[src/rtl/systolic_matmul_core.sv]
// Output-stationary N x N systolic matrix-multiply core with skewed A/B feeds.
// Optional macro SYSTOLIC_ACCUM_EN adds the accumulate port for K tiling.
module systolic_matmul_core #(
  parameter int DATA_WIDTH = 8,
  parameter int N          = 4,
  parameter int K_MAX      = 16,
  parameter int ACC_WIDTH  = 2*DATA_WIDTH + $clog2(K_MAX)
) (
  input  logic                         clk,
  input  logic                         rst,
  input  logic                         start,
  input  logic [$clog2(K_MAX):0]       k_len,
`ifdef SYSTOLIC_ACCUM_EN
  input  logic                         accumulate,
`endif
  input  logic [N*DATA_WIDTH-1:0]      a_in,
  input  logic [N*DATA_WIDTH-1:0]      b_in,
  input  logic                         in_valid,
  output logic                         in_ready,
  output logic [N*N*ACC_WIDTH-1:0]     c_out,
  output logic                         busy,
  output logic                         done,
  output logic                         out_valid
);

  localparam int KW  = $clog2(K_MAX) + 1;
  localparam int DCW = $clog2(2*N);
  localparam int SK  = N*(N-1)/2;

  localparam logic [1:0] S_IDLE   = 2'd0;
  localparam logic [1:0] S_STREAM = 2'd1;
  localparam logic [1:0] S_DRAIN  = 2'd2;
  localparam logic [1:0] S_DONE   = 2'd3;

  logic [1:0]     state;
  logic [KW-1:0]  k_lat;
  logic [KW-1:0]  bcnt;
  logic [DCW-1:0] dcnt;
  logic [KW-1:0]  klen_c;
  logic           accept;
  logic           run;
  logic           keep;

  logic signed [DATA_WIDTH-1:0]   a_inj  [N];
  logic signed [DATA_WIDTH-1:0]   b_inj  [N];
  logic signed [DATA_WIDTH-1:0]   a_edge [N];
  logic signed [DATA_WIDTH-1:0]   b_edge [N];
  // Skew delay lines packed triangularly: row/column i owns i entries starting at i*(i-1)/2.
  logic signed [DATA_WIDTH-1:0]   a_sk   [SK];
  logic signed [DATA_WIDTH-1:0]   b_sk   [SK];
  logic signed [DATA_WIDTH-1:0]   a_pipe [N][N-1];
  logic signed [DATA_WIDTH-1:0]   b_pipe [N-1][N];
  logic signed [DATA_WIDTH-1:0]   a_x    [N][N];
  logic signed [DATA_WIDTH-1:0]   b_x    [N][N];
  logic signed [2*DATA_WIDTH-1:0] prod   [N][N];
  logic signed [ACC_WIDTH-1:0]    acc    [N][N];

`ifdef SYSTOLIC_ACCUM_EN
  assign keep = accumulate;
`else
  assign keep = 1'b0;
`endif

  assign klen_c    = (k_len > KW'(K_MAX)) ? KW'(K_MAX) : k_len;
  assign accept    = in_valid && (state == S_STREAM);
  assign run       = (state == S_STREAM) || (state == S_DRAIN);
  assign in_ready  = (state == S_STREAM);
  assign busy      = (state != S_IDLE);
  assign done      = (state == S_DONE);

  always_comb begin
    for (int unsigned i = 0; i < N; i++) begin
      a_inj[i] = accept ? a_in[i*DATA_WIDTH +: DATA_WIDTH] : '0;
      b_inj[i] = accept ? b_in[i*DATA_WIDTH +: DATA_WIDTH] : '0;
    end
    a_edge[0] = a_inj[0];
    b_edge[0] = b_inj[0];
    for (int unsigned i = 1; i < N; i++) begin
      a_edge[i] = a_sk[i*(i-1)/2 + i - 1];
      b_edge[i] = b_sk[i*(i-1)/2 + i - 1];
    end
    for (int unsigned i = 0; i < N; i++) begin
      a_x[i][0] = a_edge[i];
      b_x[0][i] = b_edge[i];
      for (int unsigned j = 1; j < N; j++) begin
        a_x[i][j] = a_pipe[i][j-1];
        b_x[j][i] = b_pipe[j-1][i];
      end
    end
    for (int unsigned i = 0; i < N; i++)
      for (int unsigned j = 0; j < N; j++)
        prod[i][j] = a_x[i][j] * b_x[i][j];
  end

  always_comb begin
    c_out = '0;
    for (int unsigned i = 0; i < N; i++)
      for (int unsigned j = 0; j < N; j++)
        c_out[(i*N+j)*ACC_WIDTH +: ACC_WIDTH] = acc[i][j];
  end

  always_ff @(posedge clk or negedge rst) begin
    if (!rst) begin
      state     <= S_IDLE;
      k_lat     <= '0;
      bcnt      <= '0;
      dcnt      <= '0;
      out_valid <= 1'b0;
      for (int unsigned s = 0; s < SK; s++) begin
        a_sk[s] <= '0;
        b_sk[s] <= '0;
      end
      for (int unsigned i = 0; i < N; i++)
        for (int unsigned j = 0; j < N; j++)
          acc[i][j] <= '0;
      for (int unsigned i = 0; i < N; i++)
        for (int unsigned j = 0; j < N-1; j++) begin
          a_pipe[i][j] <= '0;
          b_pipe[j][i] <= '0;
        end
    end else begin
      for (int unsigned i = 1; i < N; i++) begin
        a_sk[i*(i-1)/2] <= a_inj[i];
        b_sk[i*(i-1)/2] <= b_inj[i];
        for (int unsigned d = 1; d < i; d++) begin
          a_sk[i*(i-1)/2 + d] <= a_sk[i*(i-1)/2 + d - 1];
          b_sk[i*(i-1)/2 + d] <= b_sk[i*(i-1)/2 + d - 1];
        end
      end
      for (int unsigned i = 0; i < N; i++)
        for (int unsigned j = 0; j < N-1; j++) begin
          a_pipe[i][j] <= a_x[i][j];
          b_pipe[j][i] <= b_x[j][i];
        end
      if (run)
        for (int unsigned i = 0; i < N; i++)
          for (int unsigned j = 0; j < N; j++)
            acc[i][j] <= acc[i][j] + ACC_WIDTH'(prod[i][j]);

      case (state)
        S_IDLE: if (start) begin
          k_lat <= klen_c;
          bcnt  <= '0;
          if (!keep)
            for (int unsigned i = 0; i < N; i++)
              for (int unsigned j = 0; j < N; j++)
                acc[i][j] <= '0;
          if (klen_c == '0) begin
            state     <= S_DONE;
            out_valid <= 1'b1;
          end else begin
            state     <= S_STREAM;
            out_valid <= 1'b0;
          end
        end
        S_STREAM: if (accept) begin
          bcnt <= bcnt + KW'(1);
          if (bcnt + KW'(1) == k_lat) begin
            state <= S_DRAIN;
            dcnt  <= '0;
          end
        end
        S_DRAIN: begin
          // Last product reaches PE(N-1,N-1) 2N-2 cycles after the final beat.
          if (dcnt == DCW'(2*N-2)) begin
            state     <= S_DONE;
            out_valid <= 1'b1;
          end else begin
            dcnt <= dcnt + DCW'(1);
          end
        end
        S_DONE:  state <= S_IDLE;
        default: state <= S_IDLE;
      endcase
    end
  end

endmodule

[config.mk]
export PLATFORM = asap7
export DESIGN_NAME = systolic_matmul_core
export DESIGN_NICKNAME = d
export VERILOG_FILES = /design/src/rtl/systolic_matmul_core.sv
export SDC_FILE = /design/constraint.sdc
export NUM_CORES = 2
export LEC_CHECK = 0
export BUFFER_PORTS_ARGS = -buffer_cell BUFx2_ASAP7_75t_R
export CAP_MARGIN = 30
export CORE_UTILIZATION = 60
export CORNER = WC
export DETAILED_ROUTE_END_ITERATION = 10
export PLACE_DENSITY = 0.8
export SYNTH_ARGS = -nofsm -noshare
export SYNTH_HDL_FRONTEND = slang
export SYNTH_SLANG_ARGS = --single-unit
[constraint.sdc]
# times in ps, capacitances in fF
create_clock -name clk -period 2350 [get_ports clk]
set_input_delay 235 -clock clk [delete_from_list [all_inputs] [get_ports clk]]
set_output_delay 235 -clock clk [all_outputs]
set_load 10 [all_outputs]
==> summary.txt <==
Outcome
  – Outcome: finished clean

Place
  – Hpwl dp: 18900 µm
  – Pre-CTS setup slack: 714 ps
  – PortBufs: 396
  – Gpl congestion: 0.606

Cells and area
  – # nets final: 10900
  – Area Overhead vs Synth: 4.20%
  – Fraction of layout cells with a size suffix above 1: 0.368
  – Diodes inserted: 0

Timing
  – Slew Viols, Final: 0
  – Hold_ws: 60.7 ps
  – Hold Vio Cnt, Final: 0
  – Clock skew: 17.0 ps
  – Rel. slew slack: 0.135
  – Total negative slack: 0 ps
  – Worst Tran Pin Value: 277 ps
  – Final count of negative-setup-slack endpoints: 0
  – Final worst setup slack: 774 ps
  – Highest Clock Rate: 0.634 GHz
  – Fin crit period: 1576 ps
  – Period utilisation layout: 0.671
  – RSZ-0062 raised after global routing: no

Clock tree
  – Root Driver: BUFx16f
  – Cts hold-fix bufs: 0
  – Clock Tree Buf Depth: 3
  – CTS tree: built
  – CTS resizes: 0
  – H-tree depth: 2
  – Setup bufs post-CTS: 0
  – Number of CTS-inserted buffers: 43
  – Worst skew pair latency: 132 ps
  – Clock tree sinks: 624
  – Clk slew on worst S/H paths: 24 ps

Min path
  – Hold_sp: a_sk[32]
  – Hold path depth: 1
  – Hold Crit Class: flip-flop to flip-flop
  – Worst Hold Path EP: a_edge[8]

Drt
  – WL M2: 7270 µm
  – Number of detailed-routing iterations run before antenna repair: 4
  – WL/cell: 2.28 µm
  – M3 routed WL: 12300 µm
  – Detail Route Antenna Nets: 0
  – Via count: 75200
  – Starting DRT DRC Count: 1862
  – Drt drc: 0
  – DR vias/cell: 7.39
  – DR WL M4: 3000 µm
  – Final WL: 23200 µm

Pwr
  – Internal: 1470 µW
  – Seq pwr share: 0.156
  – Clock network power share: 0.093
  – Net Switching: 1370 µW
  – Largest vdd supply drop: 1.86 mV
  – Switching portion of total power: 0.479
  – Lkg Pwr: 13.4 µW
  – PD cells: 2370 nW/µm²
  – Power share of the combinational group: 0.751

Synth
  – #FFs+latches synth: 624
  – Netlist cell types: 44
  – Compound-gate portion of the synthesized area: 0.121
  – XOR/XNOR Fraction of Synth Area: 0.165
  – Avg Cell Area, Syn: 0.124 µm²
  – Adder-cell share of the synthesized area: 0.206
  – Sequential share of the synthesized area: 0.205
  – Syn. warnings: 1
  – Cell Area, Synth: 1160 µm²
  – Simple-gate share of the synthesized area: 0.193
  – Main synth FF type: DFFASRHQNx1
  – Largest family of logic cells by synthesized area: adder cells
  – Post-synth ARST share: 1.00
  – Synth Instances: 9289

Global route
  – GRT Util Overall: 0.134
  – GRT M3 Usage: 0.293
  – Vias in the first global route: 72400
  – Remaining global-route overflow: 0
  – Grt M4 use: 0.0343
  – First-pass GRT wire length: 37000 µm
  – Largest net degree at the start of global routing: 77
  – GRT Max-Usage Layer: M2
  – Grt M2 use: 0.300

Die
  – Die W: 45.9 µm
  – Die Area: 2100 µm²
  – Initial core utilization: 0.602
  – Core Footprint: 1920 µm²
  – Placement Rows: 162
  – IO Count: 397
  – Chip Height: 45.9 µm

Worst setup path
  – Worst R2R Start: state[0]
  – Worst Setup End Kind: flip-flop
  – Worst path required time: 2448 ps
  – Startpoint Class: flip-flop
  – Setup CP Type: flip-flop to flip-flop
  – FF-to-FF path depth: 27
  – Reg-to-reg slack, setup: 774 ps
  – Critical Path AT: 1674 ps
  – Max FO, Critical Path: 70
  – Crit Reg-Reg Endpoint: c_out[18]

Flow run
  – Maxcap violations: 0
critical path, stage by stage (launching register included):
cell	delay [ps]
DFFASRHQNx1	143
INVx2	35
AND3x1	46
BUFx5	91
NAND2x1	89
NOR2x1	42
FAx1	74
INVx1	30
FAx1	74
INVx1	34
FAx1	68
INVx1	31
FAx1	84
INVx1	30
FAx1	118
INVx1	42
FAx1	57
OR2x2	51
AO21x1	34
AO21x1	37
AO21x1	39
AO21x1	37
AO21x1	44
AND3x1	35
OR3x1	44
OA211x2	60
XNOR2x1	19
AND2x2	31
metrics by stage:
stage | instances | power, µW | util | instance area, µm²
6_report | 10200 | 2850 | 0.628 | 1200
5_1_grt | 10200 | 2960 | 0.628 | 1200
4_1_cts | 10200 | 2850 | 0.628 | 1200
3_5_place_dp | 10100 | 2590 | 0.615 | 1180
3_3_place_gp | 10100 | 2550 | 0.615 | 1180
2_1_floorplan | 9912 | 2420 | - | 1180
cells in the final DEF, fill, tap and decap left out, types with 65 or more instances in the layout:
cell type,instances
TIEHIx1,624
AND2x2,567
INVx1,1795
OAI21x1,131
AO21x1,405
XOR2x2,279
AND3x1,123
OR3x1,217
NOR2x1,517
DFFASRHQNx1,624
BUFx2,410
XNOR2x2,899
FAx1,1060
AOI21x1,65
MAJx2,166
OA211x2,226
NAND2x1,330
AO32x1,76
OR2x2,697
OA21x2,206
area by class of cell:
class / count / area (µm²)
Fill cell: 9457 / 714
Tap cell: 406 / 11.8
Clock inverter: 24 / 4.23
Timing Repair Buffer: 435 / 32.7
Tie cell: 624 / 27.3
Clock buffer: 55 / 20.5
Multi-Input combinational cell: 6214 / 792
Inverter: 1796 / 78.6
Sequential cell: 624 / 237
power by group through the flow:
stage / clock network (µW) / registers, µW / logic (µW)
4_1_cts: 267 / 443 / 2150
2_1_floorplan: 0 / 383 / 2040
6_report: 265 / 444 / 2140
3_3_place_gp: 0 / 445 / 2110
5_1_grt: 276 / 450 / 2240
3_5_place_dp: 0 / 446 / 2140
registers in the layout, summed over array words and instances (netlist names):
name and flops:
b_edge 24, state 2, dcnt 3, out_valid 1, b_sk 24, c_out 320, bcnt 5, b_pipe 96
a_edge 24, a_sk 24, k_lat 5, a_pipe 96
Yosys cell counts, types with 10 or more instances:
cell type | count | area [µm²]
AND2x2 | 567 | 49.6
AND3x1 | 123 | 10.8
AND4x1 | 12 | 1.22
AO21x1 | 405 | 35.4
AO221x1 | 34 | 4.96
AO22x1 | 26 | 3.41
AO32x1 | 76 | 8.86
AOI211x1 | 13 | 2.27
AOI21x1 | 65 | 7.58
AOI221x1 | 10 | 2.04
AOI22x1 | 20 | 2.92
BUFx2 | 646 | 47.1
DFFASRHQNx1 | 624 | 237
FAx1 | 1060 | 216
INVx1 | 1795 | 78.5
MAJx2 | 166 | 21.8
NAND2x1 | 330 | 28.9
NOR2x1 | 517 | 45.2
OA211x2 | 226 | 26.4
OA21x2 | 206 | 21.0
OA22x2 | 20 | 2.92
OAI21x1 | 131 | 15.3
OAI22x1 | 20 | 2.92
OR2x2 | 697 | 61.0
OR3x1 | 217 | 19.0
OR4x1 | 43 | 4.39
XNOR2x1 | 12 | 2.10
XNOR2x2 | 899 | 144
XOR2x2 | 279 | 44.7
routing by layer:
metal	share of wire	vias up
M7	0.00017	-
M6	0.00026	4
M5	0.027	9
M4	0.13	462
M3	0.53	5021
M2	0.31	43600
M1	-	26100
how the worst max path moves through the flow:
stage / startpoint / to / cells past startpoint
2_1_floorplan: in_valid / c_out[18] / 27
3_3_place_gp: in_valid / c_out[18] / 27
3_5_place_dp: in_valid / c_out[18] / 27
4_1_cts: state[0] / c_out[18] / 27
5_1_grt: state[0] / c_out[18] / 27
6_report: state[0] / c_out[18] / 27
cell families (layout without fill, tap and decap cells):
| family | after synthesis | after routing |
|---|---|---|
| AND/OR/NAND/NOR | 2527 | 2527 |
| buffers and inverters | 2450 | 2310 |
| AO/OA/AOI/OAI | 1271 | 1271 |
| adder cells (fa/ha/maj) | 1226 | 1226 |
| XOR/XNOR | 1190 | 1190 |
| flip-flops | 624 | 624 |
| other | 1 | 624 |
Note: power is estimated with default switching activity, not from simulation.
